--- src/rtl/trap_ctrl.sv ---
// Machine-mode trap sequencer: exception/interrupt/mret decision at writeback, CSR strobes and PC redirect.
// Optional macro TRAP_CTRL_VECTOR_EN enables vectored interrupt targets when mtvec[1:0]==2'b01.
//
// state | meaning
// IDLE  | evaluate writeback instruction, retire or take trap/mret
// ENTER | pulse mepc/mcause/mtval update and MIE clear from latched values
// JUMP  | redirect to trap target
// RET   | restore MIE and redirect to mepc
module trap_ctrl #(
    parameter int WIDTH = 32
) (
    input  logic             clk,
    input  logic             rst_n,
    input  logic             wb_valid,
    input  logic [WIDTH-1:0] wb_pc,
    input  logic [31:0]      wb_inst,
    input  logic [WIDTH-1:0] wb_badaddr,
    input  logic             wb_exc_fetch_mis,
    input  logic             wb_exc_illegal,
    input  logic             wb_ebreak,
    input  logic             wb_ecall,
    input  logic             wb_exc_load_mis,
    input  logic             wb_exc_store_mis,
    input  logic             wb_mret,
    input  logic             mstatus_mie,
    input  logic             mie_sw,
    input  logic             mie_timer,
    input  logic             mie_external,
    input  logic             mip_sw,
    input  logic             mip_timer,
    input  logic             mip_external,
    input  logic [WIDTH-1:0] mtvec,
    input  logic [WIDTH-1:0] mepc,
    output logic             mepc_update,
    output logic             mcause_update,
    output logic             mtval_update,
    output logic [WIDTH-1:0] mepc_in,
    output logic [WIDTH-1:0] mtval_in,
    output logic             trap_type,
    output logic [3:0]       mcause_in,
    output logic             mstatus_mie_clear,
    output logic             mstatus_mie_set,
    output logic             redirect_valid,
    output logic [WIDTH-1:0] redirect_pc,
    output logic             flush,
    output logic             stall,
    output logic             inst_processed
);

    typedef enum logic [1:0] {
        S_IDLE  = 2'd0,
        S_ENTER = 2'd1,
        S_JUMP  = 2'd2,
        S_RET   = 2'd3
    } state_t;

    state_t           r_state;
    state_t           w_next;
    logic [3:0]       r_cause;
    logic             r_type;
    logic [WIDTH-1:0] r_epc;
    logic [WIDTH-1:0] r_tval;
    logic [WIDTH-1:0] r_redirect_hold;

    logic             w_exc;
    logic [3:0]       w_exc_cause;
    logic             w_irq;
    logic [3:0]       w_irq_cause;
    logic [WIDTH-1:0] w_exc_tval;
    logic             w_decide;
    logic             w_trap_take;
    logic             w_mret_take;
    logic [WIDTH-1:0] w_base;
    logic [WIDTH-1:0] w_target;

    always_comb begin
        w_exc       = 1'b1;
        w_exc_cause = 4'd0;
        w_exc_tval  = '0;
        if (wb_exc_fetch_mis) begin
            w_exc_cause = 4'd0;
            w_exc_tval  = wb_badaddr;
        end else if (wb_exc_illegal) begin
            w_exc_cause = 4'd2;
            w_exc_tval  = WIDTH'(wb_inst);
        end else if (wb_ebreak) begin
            w_exc_cause = 4'd3;
        end else if (wb_ecall) begin
            w_exc_cause = 4'd11;
        end else if (wb_exc_load_mis) begin
            w_exc_cause = 4'd4;
            w_exc_tval  = wb_badaddr;
        end else if (wb_exc_store_mis) begin
            w_exc_cause = 4'd6;
            w_exc_tval  = wb_badaddr;
        end else begin
            w_exc = 1'b0;
        end
    end

    always_comb begin
        w_irq       = mstatus_mie;
        w_irq_cause = 4'd0;
        if (mie_external && mip_external) begin
            w_irq_cause = 4'd11;
        end else if (mie_sw && mip_sw) begin
            w_irq_cause = 4'd3;
        end else if (mie_timer && mip_timer) begin
            w_irq_cause = 4'd7;
        end else begin
            w_irq = 1'b0;
        end
    end

    assign w_decide    = (r_state == S_IDLE) && wb_valid;
    assign w_trap_take = w_decide && (w_exc || w_irq);
    assign w_mret_take = w_decide && wb_mret && !w_exc && !w_irq;

    assign w_base = {mtvec[WIDTH-1:2], 2'b00};
`ifdef TRAP_CTRL_VECTOR_EN
    assign w_target = (mtvec[1:0] == 2'b01 && r_type) ? (w_base + (WIDTH'(r_cause) << 2)) : w_base;
`else
    logic w_unused_mode;
    assign w_unused_mode = ^mtvec[1:0];
    assign w_target      = w_base;
`endif

    always_comb begin
        w_next = r_state;
        case (r_state)
            S_IDLE: begin
                if (w_trap_take) begin
                    w_next = S_ENTER;
                end else if (w_mret_take) begin
                    w_next = S_RET;
                end
            end
            S_ENTER: w_next = S_JUMP;
            S_JUMP:  w_next = S_IDLE;
            S_RET:   w_next = S_IDLE;
            default: w_next = S_IDLE;
        endcase
    end

    always_ff @(posedge clk or negedge rst_n) begin
        if (!rst_n) begin
            r_state         <= S_IDLE;
            r_cause         <= '0;
            r_type          <= 1'b0;
            r_epc           <= '0;
            r_tval          <= '0;
            r_redirect_hold <= '0;
        end else begin
            r_state <= w_next;
            if (w_trap_take) begin
                r_type  <= !w_exc;
                r_cause <= w_exc ? w_exc_cause : w_irq_cause;
                r_tval  <= w_exc ? w_exc_tval : '0;
                r_epc   <= wb_pc;
            end
            if (redirect_valid) begin
                r_redirect_hold <= redirect_pc;
            end
        end
    end

    // CSR write data is presented from the latched trap record; strobes qualify it in ENTER.
    assign mepc_in           = r_epc;
    assign mtval_in          = r_tval;
    assign mcause_in         = r_cause;
    assign trap_type         = r_type;
    assign mepc_update       = (r_state == S_ENTER);
    assign mcause_update     = (r_state == S_ENTER);
    assign mtval_update      = (r_state == S_ENTER);
    assign mstatus_mie_clear = (r_state == S_ENTER);
    assign mstatus_mie_set   = (r_state == S_RET);
    assign redirect_valid    = (r_state == S_JUMP) || (r_state == S_RET);
    assign redirect_pc       = (r_state == S_JUMP) ? w_target :
                               (r_state == S_RET)  ? mepc : r_redirect_hold;
    assign stall             = (r_state != S_IDLE);
    assign flush             = w_trap_take || w_mret_take || (r_state != S_IDLE);
    assign inst_processed    = w_decide && !w_exc && !w_irq;

endmodule

--- config.mk ---
export PLATFORM = asap7
export DESIGN_NAME = trap_ctrl
export DESIGN_NICKNAME = d
export VERILOG_FILES = /design/src/rtl/trap_ctrl.sv
export SDC_FILE = /design/constraint.sdc
export NUM_CORES = 1
export LEC_CHECK = 0
export ABC_AREA = 1
export BUFFER_PORTS_ARGS = -buffer_cell BUFx2_ASAP7_75t_R
export CAP_MARGIN = 30
export CORE_UTILIZATION = 37
export CORNER = TC
export DETAILED_ROUTE_END_ITERATION = 16
export HOLD_SLACK_MARGIN = 15.0
export PLACE_DENSITY = 0.65
export REMOVE_ABC_BUFFERS = 1
export SLEW_MARGIN = 20
export SYNTH_ARGS = -nofsm -noshare
export SYNTH_HDL_FRONTEND = slang
export SYNTH_SLANG_ARGS = --single-unit
--- constraint.sdc ---
# times in ps, capacitances in fF
create_clock -name clk -period 314 [get_ports clk]
set_input_delay 31.4 -clock clk [delete_from_list [all_inputs] [get_ports clk]]
set_output_delay 31.4 -clock clk [all_outputs]
set_load 2 [all_outputs]
---- Yosys cells after proc, flatten, opt, wreduce, memory -nomap -nowiden ----
Index checks and enable logic that the tools add are counted.
word-level totals
  memories ................................ 0
  output and inout port bits .............. 110
  bits in read-only memories .............. 0
  logic and storage cells ................. 60
  flip-flop bits (word level) ............. 103
  bits of input ports ..................... 177
  latch bits .............................. 0
  bits in writable memories ............... 0
cells by class
  $lt $le $gt $ge ......................... 0
  reductions and logical operators ........ 19
  divide/modulo/power cells ............... 0
  add/sub/neg operators ................... 0
  shift operators ......................... 0
  multipliers ............................. 0
  equality and inequality tests ........... 4
  bitwise gates (word level) .............. 0
  multiplexer cells ....................... 31
operators with widths
  cell                                                             count
  32-bit 2-to-1 mux                                                9
  4-bit 2-to-1 mux                                                 6
  3-bit 2-to-1 mux                                                 4
  1-bit logical AND                                                10
  1-bit 2-to-1 mux                                                 9
  2-bit one-hot mux with 3 select lines                            1
  2-bit == test, second input constant                             2
  1-bit logical OR                                                 4
  2-bit 2-to-1 mux                                                 2
  3-bit != test, second input constant                             1
  2-bit by 1-bit == test with 1-bit output, second input constant  1
  1-bit logical NOT                                                2
  2-bit logical NOT                                                1
  2-bit nonzero test                                               1
  2-bit OR reduction                                               1

---- Depth between registers and ports, before layout ----
Gate-level depths: netlist of the first run.
  depth after elaboration ................. 12
  gate-level depth with buffers ........... 8

---- Least setup slack after synthesis of the first run ----
No wires, ideal clock.
  path type ............................... register -> register
  from .................................... register r_state[0]
  to ...................................... register r_cause[2] (netlist: mcause_in[2])
  path slack .............................. 51.9 ps
  setup time .............................. 20.6 ps
  arrival time ............................ 241.5 ps
  data required time ...................... 293.4 ps
  period minus slack after synthesis ...... 262.1 ps
  stages on the path, launching flop included .. 7
  cell sequence ........................... DFFASRHQNx1 > AND3x1 > INVx2 > AOI21x1 > BUFx6f > NAND2x1 > NAND2x2
between the ends
  word-level cells in the longest chain between the ends .. 3
ends and longest elaborated chain
  item                      line  text
  start: declaration        57    state_t r_state;
  start signal: assignment  154   r_state <= w_next;
  2-bit logical NOT         115   assign w_decide = (r_state == S_IDLE) && wb_valid;
  1-bit logical AND         115
  1-bit logical AND         116   assign w_trap_take = w_decide && (w_exc || w_irq);
  end signal: assignment    157   r_cause <= w_exc ? w_exc_cause : w_irq_cause;
  end: declaration          59    logic [3:0] r_cause;
No other way between the ends.
A chain may end at the register's enable or synchronous reset.

---- Final worst setup path of the first run ----
  from .................................... register r_state[1]
  to ...................................... output port redirect_pc[14]
between the ends
  word-level cells in the longest chain between the ends .. 3
  elaborated cells on any way between the ends .. 4
ends and longest elaborated chain
  item                   line  text
  2-bit == test          179   (r_state == S_RET) ? mepc : r_redirect_hold;
  32-bit 2-to-1 mux      179
  32-bit 2-to-1 mux (*)  178   assign redirect_pc = (r_state == S_JUMP) ? w_target :
  end: declaration       44    output logic [WIDTH-1:0] redirect_pc,
Mark *: on every way between the ends. The rest lies on a longest branch, timed or not.

==> results of run 1 <==
layout by cell type (no fill, tap or decap), drive strengths merged:
cell type / synthesis / routed
AND2: 3 / 3
AND3: 3 / 3
AO22: 4 / 4
AO221: 60 / 60
AOI21: 3 / 3
AOI211: 1 / 1
AOI22: 1 / 1
BUF: 44 / 635
CKINVDC: 0 / 2
DFFASRHQN: 103 / 103
INV: 147 / 150
NAND2: 212 / 212
NAND3: 3 / 3
NOR2: 37 / 37
NOR3: 1 / 1
OA21: 1 / 1
OAI21: 39 / 39
OR3: 33 / 33
TIEHI: 1 / 103
worst paths after layout:
| path | cells after the start | slack (ps) | start | end |
|---|---|---|---|---|
| worst max-delay path | 6 | -0.1 | r_state[1] | redirect_pc[14] |
| worst min-delay path | 6 | 15 | wb_inst[24] | mtval_in[24] |
| worst max register to register | 7 | 1 | r_state[1] | mepc_in[28] |
| worst min register to register | 3 | 70 | mepc_in[8] | mepc_in[8] |
| max in group asynchronous | 5 | 236 | rst_n | mepc_in[29] |
| min in group asynchronous | 5 | 28 | rst_n | mtval_in[2] |
kinds of logic (layout without fill, tap and decap cells):
group                  after synthesis  in the layout  synth area share, %
AND/OR/NAND/NOR                    292            292                 31.9
buffers and inverters              191            787                 11.0
AO/OA/AOI/OAI                      109            109                 15.5
flip-flops                         103            103                 41.5
other                                1            103               0.0465
stage by stage:
| step | hold WS, ps | util, % | std cells | power [W] | area, µm² |
|---|---|---|---|---|---|
| global placement | 46.3 | 48.9 | 1176 | 0.00209 | 121 |
| CTS | -1.89 | 57.0 | 1436 | 0.00248 | 142 |
| finish | 15.4 | 59.6 | 1510 | 0.00255 | 148 |
| global route | 15.2 | 59.6 | 1510 | 0.00265 | 148 |
| floorplan | 10.2 | - | 754 | 0.00168 | 94.6 |
| detailed placement | 46.2 | 48.9 | 1176 | 0.00210 | 121 |
registers in the layout (all words and copies together), names as in the netlist:
signal	count
mcause_in	4
trap_type	1
r_redirect_hold	32
mtval_in	32
mepc_in	32
r_state	2
worst min-delay path, delay by kind of cell:
kind                   cells  cell delay [ps]
AND/OR/NAND/NOR            3               39
AO/OA/AOI/OAI              1                9
buffers and inverters      2               21
per-layer routing:
layer	track usage [%]	routed length, µm	vias up	part of all wire (%)
M7	0	0	-	0
M6	0	0	0	0
M5	2.92	114	0	4.4
M4	4.80	399	136	15
M3	17.4	1210	661	47
M2	20.4	867	4603	33
M1	-	-	3457	-
power breakdown:
group / total (W) / leakage, nW / switching (W) / internal [W]
Sequential: 0.000703 / 17.3 / 0.0000613 / 0.000641
Clock: 0.000205 / 1.76 / 0.000140 / 0.0000653
Combinational: 0.00164 / 86.6 / 0.000868 / 0.000774
repair_timing:
item,in CTS,in global routing
setup endpoints to repair,33,31
pin swaps,0,11
hold buffers,240,71
endpoints found under the hold margin,128,47
gates resized for setup,13,34
setup buffers,3,1
gates cloned,2,2
layout make-up:
type	count	area, µm²	area share (%)
Clock inverter	5	0.919	0.620
Multi-Input combinational cell	401	44.7	30.2
Sequential cell	103	39.0	26.4
Timing Repair Buffer	625	48.0	32.4
Tap cell	116	3.38	2.28
Clock buffer	10	0.991	0.670
Tie cell	103	4.51	3.04
Inverter	147	6.52	4.40
==> summary by stage, run 1 <==
STA
Based on the critical path, the design can be clocked at up to 3180 MHz. After layout, the minimum clock period comes to 314 ps. The final setup violation count is 1. For the pin with the worst max-slew slack, the measured transition is 171 ps. The number of slew-limit violations in the final report is 0.

Setup repair after global routing could not meet its margin everywhere. The final count of hold timing violations was 0. The worst slew margin relative to its limit is 46.5%.

Across all setup checks in the final design, the least slack found is -0.104 ps. The final sum of negative setup slack is -0.104 ps. The final cycle utilization of the critical path is 100%. The final setup skew is 5.35 ps.

Power and ir drop
The power per standard cell area is 17,200 nW/µm². In this run the static leakage power is 106 nW. The worst voltage drop across the vdd grid is 9.14 mV.

Clock network
At the later pin of the worst-skew pair, clock insertion delay measures 68 ps. The tree is rooted in a BUFx4. The number of clock buffers inserted by TritonCTS is 9. The maximum buffer depth of the clock tree is 2. The number of clock sinks seen by CTS is 103.

CTS built an H-tree with a depth of 3. TritonCTS built the clock tree. The clock transition time at the flip-flop clock pins of the worst setup and hold paths is 33 ps.

Drt
After detailed routing, the number of remaining DRC violations is 0. The number of detailed-route iterations in the first pass is 4. Detailed routing inserted a total of 8,857 vias. The count of nets left with antenna violations once routing finished came out at 0.

The average vias per placed instance is 5.87. After detailed routing, the average wire length per cell comes to 1.71 µm. The final wirelength is 2.59 mm. The first-iteration detailed-routing DRC count is 260.

Global route
Across every metal layer, demand over resource in global routing totals 9.23%. Summed over all layers, the global routing overflow is 0. The maximum number of pins on one net before global-route repair is 59. The global-route wire length before repair is 3.92 mm. The via count of the first global-routing pass is 8,175.

Synth
Among all cell types in the netlist, the one instantiated most often is INVx1. The part of the Yosys area used for sequential elements is 41.5%. The cell area after synthesis is 94.0 µm². A synthesized cell averages 0.135 µm². The flop and latch count out of synthesis is 103.

The most used flip-flop cell after synthesis is DFFASRHQNx1. The area share of the largest cell type after synthesis is 41.5%. Sorting the synthesized cells by how often they occur yields INVx1 (145), NAND2x1 (144), DFFASRHQNx1 (103).

For this run, the number of Yosys warnings is 1. In this run, distinct cell masters in the synthesized netlist total 24. The share of flip-flops with an asynchronous set or reset is 100%. The synthesized netlist cell count is 696. After synthesis, the cell types taking the most area are DFFASRHQNx1 (42%), NAND2x1 (13%), NAND2x2 (11%). The biggest area contributor in the post-synthesis netlist is DFFASRHQNx1.

Critical path
The cell repeated most along the worst path is BUFx3. Data on the critical path arrives at its endpoint at 283 ps. The largest single stage delay on the critical path is 64 ps. The worst setup path is captured at a primary output.

The required arrival time at the worst endpoint is 283 ps. Traced cell by cell, the critical path runs through BUFx3 > INVx4 > AND2x4 > BUFx16f > AO221x1 > BUFx3. Grouping stages by cell kind, the critical path spends the most delay in buffers and inverters. The number of buffers and inverters on the critical path is 4.

The critical path in this run is classified as flip-flop to primary output. The element type at the critical path start is a flip-flop. The cell with the largest stage delay on the worst path is DFFASRHQNx1. Of all nets on the critical path, the largest fanout is 15.

Floorplan
The count of pins on the block boundary is 287. The core area is 249 µm². The vertical die dimension is 17.9 µm.

The width of the chip is 17.9 µm. The initial utilization of the core area, before any placement, comes to 37.8%. The full die area is 322 µm². The floorplan has 58 rows.

Placement
The global placement routability congestion is 0.549. The HPWL after detailed placement is 1.69 mm. Timing analysis after detailed placement gives a worst setup slack of 31.8 ps. Buffers placed on the I/O ports in this run total 284.

Final layout
The layout has 1,307 filler cells. The share of cells above drive strength 1 is 51.5%. The count of antenna diodes in the layout is 0. The layout-stage area growth over the synthesis result is 57.5%. The final layout contains 1,567 nets.

Status
The final reports fail on negative setup slack. The run finished, with violations left.

Min path
The worst min-delay path category is input pin to flip-flop.

Run
Max-cap violations in this run came to 0.
(Power assumes the default switching activity.)
==> run 2: changes to the inputs <==
--- a/config.mk
+++ b/config.mk
@@ -5,14 +5,14 @@
 export SDC_FILE = /design/constraint.sdc
 export NUM_CORES = 1
 export LEC_CHECK = 0
-export ABC_AREA = 1
+export ABC_AREA = 0
 export BUFFER_PORTS_ARGS = -buffer_cell BUFx2_ASAP7_75t_R
 export CAP_MARGIN = 30
 export CORE_UTILIZATION = 37
 export CORNER = TC
 export DETAILED_ROUTE_END_ITERATION = 16
 export HOLD_SLACK_MARGIN = 15.0
-export PLACE_DENSITY = 0.65
+export PLACE_DENSITY = 0.67
 export REMOVE_ABC_BUFFERS = 1
 export SLEW_MARGIN = 20
 export SYNTH_ARGS = -nofsm -noshare
==> run 2 against run 1 <==
Effect of this change:
- the run now ends clean
- clock-buffer cell count up 2
- critical path depth up 1
- area after synthesis down 14%
- combinational power down 44%
- sequential power down 5.1%
- sequential share of layout area up 4.3 points
- utilization down 0.17 points
- final area down 14%
- largest cell class unchanged
- largest power group unchanged
- highest routed layer unchanged
==> summary by stage, run 2 <==
Clock network
The number of clock buffers inserted by TritonCTS is 9 (unchanged). The TritonCTS clock tree is built (unchanged). The insertion delay to the later sink of the worst-skew pair was 66 ps (was 68 ps). The number of clock sinks seen by CTS is 103 (unchanged).

The maximum buffer depth of the clock tree is 2 (unchanged). The clock transition time at the flip-flop clock pins of the worst setup and hold paths is 30 ps (was 33 ps). The root cell of the clock tree is BUFx4 (unchanged). The number of levels in the clock H-tree is 3 (unchanged).

Drt
The number of detailed-route iterations in the first pass is 4 (unchanged). The wire length the detailed router placed on M2 is 882 µm (was 867 µm). The average vias per placed instance was 6.28 (was 5.87). The sum of M3 wire segment lengths after detailed routing is 1.06 mm (was 1.21 mm). The first-iteration detailed-routing DRC count came to 178 (was 260). The final wirelength is 2.43 mm (was 2.59 mm).

The M4 wire length was 402 µm (was 399 µm). The total via count in the routed design is 8,108 (was 8,857). The wire length per cell after detailed routing was 1.88 µm (was 1.71 µm). The remaining design rule violation count is 0 (unchanged).

The count of nets left with antenna violations after detail routing came to 0 (unchanged).

STA
The worst slew margin relative to its limit is 38.1% (was 46.5%). The final sum of negative setup slack is 0 ps (was -0.104 ps). The post-route worst hold slack is 18.8 ps (was 15.4 ps). The pin slew with the least headroom to its limit is 198 ps (was 171 ps). The fmax is 3280 MHz (was 3180 MHz). The final setup violation count came to 0 (was 1). The final critical delay including setup and external delays is 305 ps (was 314 ps). RSZ-0062 raised after global routing: true (unchanged). The number of slew-limit violations in the final report was 0 (unchanged). The final setup skew is 4.00 ps (was 5.35 ps). The final count of hold timing violations is 0 (unchanged). The final cycle utilization of the critical path is 97.0% (was 100%). The post-route worst setup slack was 9.27 ps (was -0.104 ps).

Floorplan
The core area was 214 µm² (was 249 µm²). The initial standard-cell utilization of the core is 37.6% (was 37.8%). The width of the chip is 16.8 µm (was 17.9 µm).

The full die area is 281 µm² (was 322 µm²). The row count is 54 (was 58). The vertical die dimension is 16.8 µm (was 17.9 µm). The count of pins on the block boundary is 287 (unchanged).

Synth
The most frequent cell after synthesis was INVx1 (unchanged). The total number of yosys warnings was 1 (unchanged). The number of different library cells in the post-synthesis netlist was 27 (was 24). The most used flip-flop cell after synthesis was DFFASRHQNx1 (unchanged). The synthesized netlist cell count is 579 (was 696). The share of flip-flops with an asynchronous set or reset is 100% (unchanged). Dominant cells by area after synthesis: DFFASRHQNx1 (48%), AOI21x1 (8.8%), AO21x1 (7.7%) (was DFFASRHQNx1 (42%), NAND2x1 (13%), NAND2x2 (11%)). The flop and latch count out of synthesis is 103 (unchanged).

The area share of the largest cell type after synthesis is 48.5% (was 41.5%). The top cell type by total area after synthesis is DFFASRHQNx1 (unchanged). The average instance area after synthesis is 0.139 µm² (was 0.135 µm²). The cell area after synthesis is 80.6 µm² (was 94.0 µm²). Top post-synthesis cells by count: INVx1 (106), DFFASRHQNx1 (103), AO21x1 (71) (was INVx1 (145), NAND2x1 (144), DFFASRHQNx1 (103)).

The part of the Yosys area used for sequential elements came to 48.5% (was 41.5%).

Global route
The aggregate global-route resource usage is 10.1% (was 9.23%). The via count of the first global-routing pass is 7,475 (was 8,175). The remaining global-route overflow came to 0 (unchanged). The global-route wire length before repair came to 3.71 mm (was 3.92 mm). The maximum number of pins on one net before global-route repair is 69 (was 59).

Critical path
The number of buffers and inverters on the critical path came to 4 (unchanged). The family with the most delay on the worst path is buffers and inverters (unchanged). The category of the most critical setup path is flip-flop to primary output (unchanged). The highest net fanout along the worst path came to 5 (was 15). The largest stage delay on the critical path is 63 ps (was 64 ps).

The type of destination of the critical path is a primary output (unchanged). The required arrival time at the worst endpoint was 283 ps (about the same). The critical path arrival is 273 ps (was 283 ps). Critical Path, Cell by Cell: BUFx6f > BUFx6f > BUFx6f > NAND2x1 > OA211x2 > AOI21x1 > BUFx3 (was BUFx3 > INVx4 > AND2x4 > BUFx16f > AO221x1 > BUFx3).

The cell with the largest stage delay on the worst path is DFFASRHQNx1 (unchanged). The element type at the critical path start is a flip-flop (unchanged). The cell repeated most along the worst path is BUFx6f (was BUFx3).

Placement
The post-placement cell count is 1,036 (was 1,176). The minimum setup slack after placement is 31.8 ps (about the same). The global placement routability congestion is 0.581 (was 0.549). The port buffer count came to 284 (unchanged).

The HPWL after detailed placement is 1.56 mm (was 1.69 mm).

Final layout
The layout-stage area growth over the synthesis result is 57.9% (was 57.5%). The most common library cell in the layout ignoring fill and taps is BUFx2 (unchanged). The share of cells above drive strength 1 came to 53.1% (was 51.5%).

The number of non-filler instances in the completed layout is 1,292 (was 1,510). The count of antenna diodes in the layout was 0 (unchanged). Top library cells by usage in the layout, fill and taps aside: BUFx2 (506), INVx1 (106), DFFASRHQNx1 (103), TIEHIx1 (103), AO21x1 (71) (was BUFx2 (569), INVx1 (144), NAND2x1 (144)). The number of fill cells in the layout came to 1,082 (was 1,307). The number of nets at the end of the flow is 1,356 (was 1,567).

Power and ir drop
The net switching component of the power is 0.000668 W (was 0.00107 W). The proportion of total power due to net switching is 36.7% (was 41.9%). The power per standard cell area is 14,300 nW/µm² (was 17,200 nW/µm²). The leakage dissipation came to 92.2 nW (was 106 nW). The share of power burned in the clock network is 12.6% (was 8.1%). The sequential share of power is 36.6% (was 27.6%). The share of total power in combinational logic is 50.7% (was 64.4%). The cell internal power dissipation is 0.00115 W (was 0.00148 W). The total power consumption of the routed design is 0.00182 W (was 0.00255 W). The worst voltage drop across the vdd grid was 3.68 mV (was 9.14 mV).

Status
Result of the run: finished clean (was finished, violations left).

Min path
The worst min-delay path category is input pin to flip-flop (unchanged).

Run
The number of max-capacitance violations reported is 0 (unchanged).
==> run 2: changes by cell type after synthesis, moves of 39 or more <==
cell,previous run,this run
AO221x1,60,1
NAND2x2,68,1
INVx1,145,106
AO21x1,0,71
AOI21x1,3,61
NAND2x1,144,32
==> run 2: cell type report <==
type,instances,area [µm²],area share [%]
clock buffer,12,1.47,1.16
clock inverter,4,0.437,0.344
inverter,106,4.64,3.65
multi-input combinational,317,32.9,25.9
sequential,103,39.0,30.7
tap,108,3.15,2.48
tie,103,4.51,3.54
timing repair buffer,539,41.0,32.2
==> run 2: timing repair <==
action,in CTS,in global routing
pin swaps,15,5
setup endpoints to repair,34,38
hold buffers,213,18
cloned,3,2
setup buffers,2,2
gates resized for setup,16,18
endpoints found under the hold margin,143,10
==> run 2: cells by family after synthesis <==
family / share of synthesized area [%]
other: 0.0543
buffers and inverters: 10.9
AOI/OAI and AO/OA: 31.8
and+or+nand+nor: 8.78
DFF: 48.5
==> run 2: layer usage <==
metal | share of wire, % | track usage, %
M7 | 0 | 0
M6 | 0 | 0
M5 | 3.5 | 2.59
M4 | 17 | 5.90
M3 | 44 | 18.4
M2 | 36 | 22.9
==> run 2: worst paths after layout <==
path	slack (ps)	depth (start not counted)	end	start
worst max-delay path	9	7	redirect_pc[28]	r_state[0]
max in group asynchronous	201	5	mtval_in[3]	rst_n
worst min-delay path	19	5	r_redirect_hold[10]	mtvec[10]
worst max register to register	37	7	mcause_in[0]	r_state[0]
worst min register to register	58	1	r_redirect_hold[29]	r_redirect_hold[29]
min in group asynchronous	30	5	r_redirect_hold[2]	rst_n
==> run 2: worst min-delay path, delay by kind of cell <==
kind / cells / cell delay [ps]
AND/OR/NAND/NOR: 1 / 8
AO/OA/AOI/OAI: 2 / 31
buffers and inverters: 2 / 34
==> run 2: per-stage QoR <==
| stage | instance area (µm²) | util, % |
|---|---|---|
| after detailed placement | 106 | 49.7 |
| after global routing | 127 | 59.4 |
| final | 127 | 59.4 |
| after global placement | 106 | 49.7 |
| after CTS | 125 | 58.3 |
| after floorplan | 80.9 | - |
==> run 2: power by group through the flow <==
stage	registers, W	clock network (W)	logic, W
6_report	0.000667	0.000230	0.000924
5_1_grt	0.000675	0.000247	0.000969
4_1_cts	0.000667	0.000237	0.000897
3_5_place_dp	0.000680	0	0.000806
3_3_place_gp	0.000677	0	0.000804
2_1_floorplan	0.000707	0	0.000490
==> run 3: changes to the inputs <==
--- a/config.mk
+++ b/config.mk
@@ -5,14 +5,13 @@
 export SDC_FILE = /design/constraint.sdc
 export NUM_CORES = 1
 export LEC_CHECK = 0
-export ABC_AREA = 0
 export BUFFER_PORTS_ARGS = -buffer_cell BUFx2_ASAP7_75t_R
 export CAP_MARGIN = 30
 export CORE_UTILIZATION = 37
 export CORNER = TC
 export DETAILED_ROUTE_END_ITERATION = 16
 export HOLD_SLACK_MARGIN = 15.0
-export PLACE_DENSITY = 0.67
+export PLACE_DENSITY = 0.7
 export REMOVE_ABC_BUFFERS = 1
 export SLEW_MARGIN = 20
 export SYNTH_ARGS = -nofsm -noshare
==> run 3 against run 2 <==
Effect of this change:
- non-clock buffer count stayed put
- combinational power is 5.1% higher
- sequential share of layout area is 0.29 points lower
- clock power is 14% lower
- cell count hardly changed
- power is 0.79% higher
- register-to-register slack worse by 27 ps
- routed wire length is 6.5% higher
- critical path type unchanged
- largest power group unchanged
==> summary by stage, run 3 (synthesis gave the netlist of run 2 again) <==
Final layout
The number of nets at the end of the flow is 1,356 (unchanged). The number of non-filler instances in the completed layout is 1,291 (was 1,292). The share of cells above drive strength 1 is 53.2% (was 53.1%). The final non-filler cell area is 128 µm² (was 127 µm²).

The most common library cell in the layout ignoring fill and taps is BUFx2 (unchanged). The layout-stage area growth over the synthesis result is 59.4% (was 57.9%). The count of antenna diodes in the layout was 0 (unchanged).

Top library cells by usage in the layout, fill and taps aside: BUFx2 (478), INVx1 (106), DFFASRHQNx1 (103), TIEHIx1 (103), AO21x1 (71) (was BUFx2 (506), INVx1 (106), DFFASRHQNx1 (103), TIEHIx1 (103), AO21x1 (71)).

Drt
The wire length per cell after detailed routing is 2.00 µm (was 1.88 µm). The total via count in the routed design came to 8,333 (was 8,108). The final wirelength is 2.59 mm (was 2.43 mm). The average vias per placed instance is 6.45 (was 6.28). The first-iteration detailed-routing DRC count is 113 (was 178).

The number of detailed-route iterations in the first pass is 4 (unchanged). The remaining design rule violation count is 0 (unchanged). The count of nets left with antenna violations after detail routing is 0 (unchanged).

Global route
The via count of the first global-routing pass came to 7,783 (was 7,475). The maximum number of pins on one net before global-route repair is 53 (was 69). The global-route wire length before repair is 3.93 mm (was 3.71 mm). The aggregate global-route resource usage is 10.7% (was 10.1%). The remaining global-route overflow came to 0 (unchanged).

STA
The final critical delay including setup and external delays is 306 ps (was 305 ps). RSZ-0062 raised after global routing: true (unchanged). The fmax is 3270 MHz (was 3280 MHz). The pin slew with the least headroom to its limit is 149 ps (was 198 ps). The worst slew margin relative to its limit is 53.4% (was 38.1%). The number of slew-limit violations in the final report is 0 (unchanged). The final setup violation count is 0 (unchanged). The final count of hold timing violations was 0 (unchanged).

The final setup skew is 4.26 ps (was 4.00 ps). The final cycle utilization of the critical path came to 97.4% (was 97.0%).

Floorplan
The row count was 54 (unchanged). The vertical die dimension is 16.8 µm (unchanged). The width of the chip is 16.8 µm (unchanged). The core area was 214 µm² (unchanged). The initial standard-cell utilization of the core was 37.6% (unchanged). The full die area is 281 µm² (unchanged). The count of pins on the block boundary is 287 (unchanged).

Power and ir drop
The share of power burned in the clock network is 10.7% (was 12.6%). The power per standard cell area was 14,300 nW/µm² (about the same). The cell internal power dissipation is 0.00116 W (was 0.00115 W). The proportion of total power due to net switching is 36.9% (was 36.7%).

The worst voltage drop across the vdd grid was 4.49 mV (was 3.68 mV). The share of total power in combinational logic is 52.9% (was 50.7%). The leakage dissipation is 95.5 nW (was 92.2 nW).

The sequential share of power is 36.4% (was 36.6%). The net switching component of the power was 0.000678 W (was 0.000668 W). The total power consumption of the routed design came to 0.00184 W (was 0.00182 W).

Critical path
The largest stage delay on the critical path is 67 ps (was 63 ps). The number of buffers and inverters on the critical path is 3 (was 4). The minimum setup slack among reg-to-reg paths is 10 ps (was 37 ps). The type of destination of the critical path is a primary output (unchanged). The element type at the critical path start is a flip-flop (unchanged).

The startpoint of the lowest-slack register-to-register path is r_state[0] (unchanged). Critical Path, Cell by Cell: BUFx3 > BUFx12 > NAND2x1 > OA211x2 > AOI21x1 > BUFx3 (was BUFx6f > BUFx6f > BUFx6f > NAND2x1 > OA211x2 > AOI21x1 > BUFx3). The highest net fanout along the worst path is 8 (was 5). The required arrival time at the worst endpoint was 283 ps (about the same). The critical path arrival came to 274 ps (was 273 ps). The capture instance of the worst register-to-register path is mcause_in[0] (unchanged). The category of the most critical setup path is flip-flop to primary output (unchanged). The cell with the largest stage delay on the worst path was DFFASRHQNx1 (unchanged).

The cell repeated most along the worst path is BUFx3 (was BUFx6f). The family with the most delay on the worst path was buffers and inverters (unchanged). The depth of the worst register-to-register path came to 8 (was 7).

Clock network
The maximum buffer depth of the clock tree is 2 (unchanged). The number of clock sinks seen by CTS is 103 (unchanged). The root cell of the clock tree was BUFx4 (unchanged). The number of clock buffers inserted by TritonCTS came to 9 (unchanged).

The clock transition time at the flip-flop clock pins of the worst setup and hold paths is 30 ps (about the same). The number of levels in the clock H-tree is 3 (unchanged). The TritonCTS clock tree was built (unchanged). The insertion delay to the later sink of the worst-skew pair is 65 ps (was 66 ps).

Min path
The terminating pin of the worst hold path is r_redirect_hold[17] (was r_redirect_hold[10]). The startpoint of the most critical hold path is mtvec[17] (was mtvec[10]). The worst min-delay path category is input pin to flip-flop (unchanged). The number of cells on the worst hold path is 5 (unchanged).

Placement
The HPWL after detailed placement is 1.58 mm (was 1.56 mm). The port buffer count is 284 (unchanged). The global placement routability congestion is 0.559 (was 0.581). The post-placement cell count is 1,035 (was 1,036). The area of placed instances is 107 µm² (was 106 µm²).

Status
Result of the run: finished clean (unchanged).

Run
The number of max-capacitance violations reported is 0 (unchanged).
-- run 3: how the worst max path moves through the flow --
stage,startpoint,slack [ps],to,depth (start not counted)
CTS,r_state[1],1,redirect_pc[7],5
floorplan,r_state[1],-468,mcause_in[1],3
finish,r_state[0],8,redirect_pc[27],6
detailed placement,wb_exc_fetch_mis,35,mtval_in[11],6
global placement,wb_exc_fetch_mis,39,mtval_in[20],6
global route,r_state[0],-5,redirect_pc[7],6
-- run 3: power by group through the flow --
stage	logic [W]	clock network, W	registers, W
2_1_floorplan	0.000490	0	0.000707
3_3_place_gp	0.000803	0	0.000676
3_5_place_dp	0.000807	0	0.000680
4_1_cts	0.000921	0.000203	0.000667
5_1_grt	0.00101	0.000213	0.000676
6_report	0.000971	0.000197	0.000668
-- run 3: worst reg2reg max path: stages (launching register included) --
cell	delay (ps)
DFFASRHQNx1	69
BUFx3	28
AND3x4	26
BUFx3	21
BUFx3	20
BUFx4	51
OA21x2	38
AOI22x1	15
BUFx2	21
-- run 3: what timing repair did --
action	CTS	global route
resized for setup	20	39
hold buffers	213	6
pin swaps	3	13
setup buffers	6	8
endpoints found under the setup margin	34	34
endpoints found under the hold margin	134	5
cloned	6	2
-- run 3: area by class of cell --
| class | instances | area (µm²) |
|---|---|---|
| Fill cell | 1070 | 85.7 |
| Multi-Input combinational cell | 317 | 33.0 |
| Timing Repair Buffer | 539 | 42.6 |
| Tap cell | 108 | 3.15 |
| Clock buffer | 11 | 1.06 |
| Inverter | 106 | 4.64 |
| Clock inverter | 4 | 0.394 |
| Sequential cell | 103 | 39.0 |
| Tie cell | 103 | 4.51 |
-- run 3: metal layers --
metal | global-route usage, % | wire [µm] | part of all wire (%) | up-vias
M2 | 24.3 | 894 | 35 | 4321
M6 | 0 | 0 | 0 | 0
M4 | 5.56 | 414 | 16 | 124
M1 | - | - | - | 3063
M3 | 20.5 | 1200 | 46 | 825
M5 | 2.28 | 79 | 3.1 | 0
M7 | 0 | 0 | 0 | -
-- run 3: stage by stage --
| step | utilization, % | hold WS (ps) | setup TNS [ps] | setup WS, ps |
|---|---|---|---|---|
| CTS | 58.7 | 2.99 | 0 | 1.13 |
| finish | 60.0 | 20.1 | 0 | 8.30 |
| global placement | 49.7 | 47.4 | 0 | 38.8 |
| floorplan | - | 10.2 | -58376 | -468 |
| global route | 60.0 | 15.8 | -55.6 | -5.28 |
| detailed placement | 49.7 | 48.0 | 0 | 35.0 |
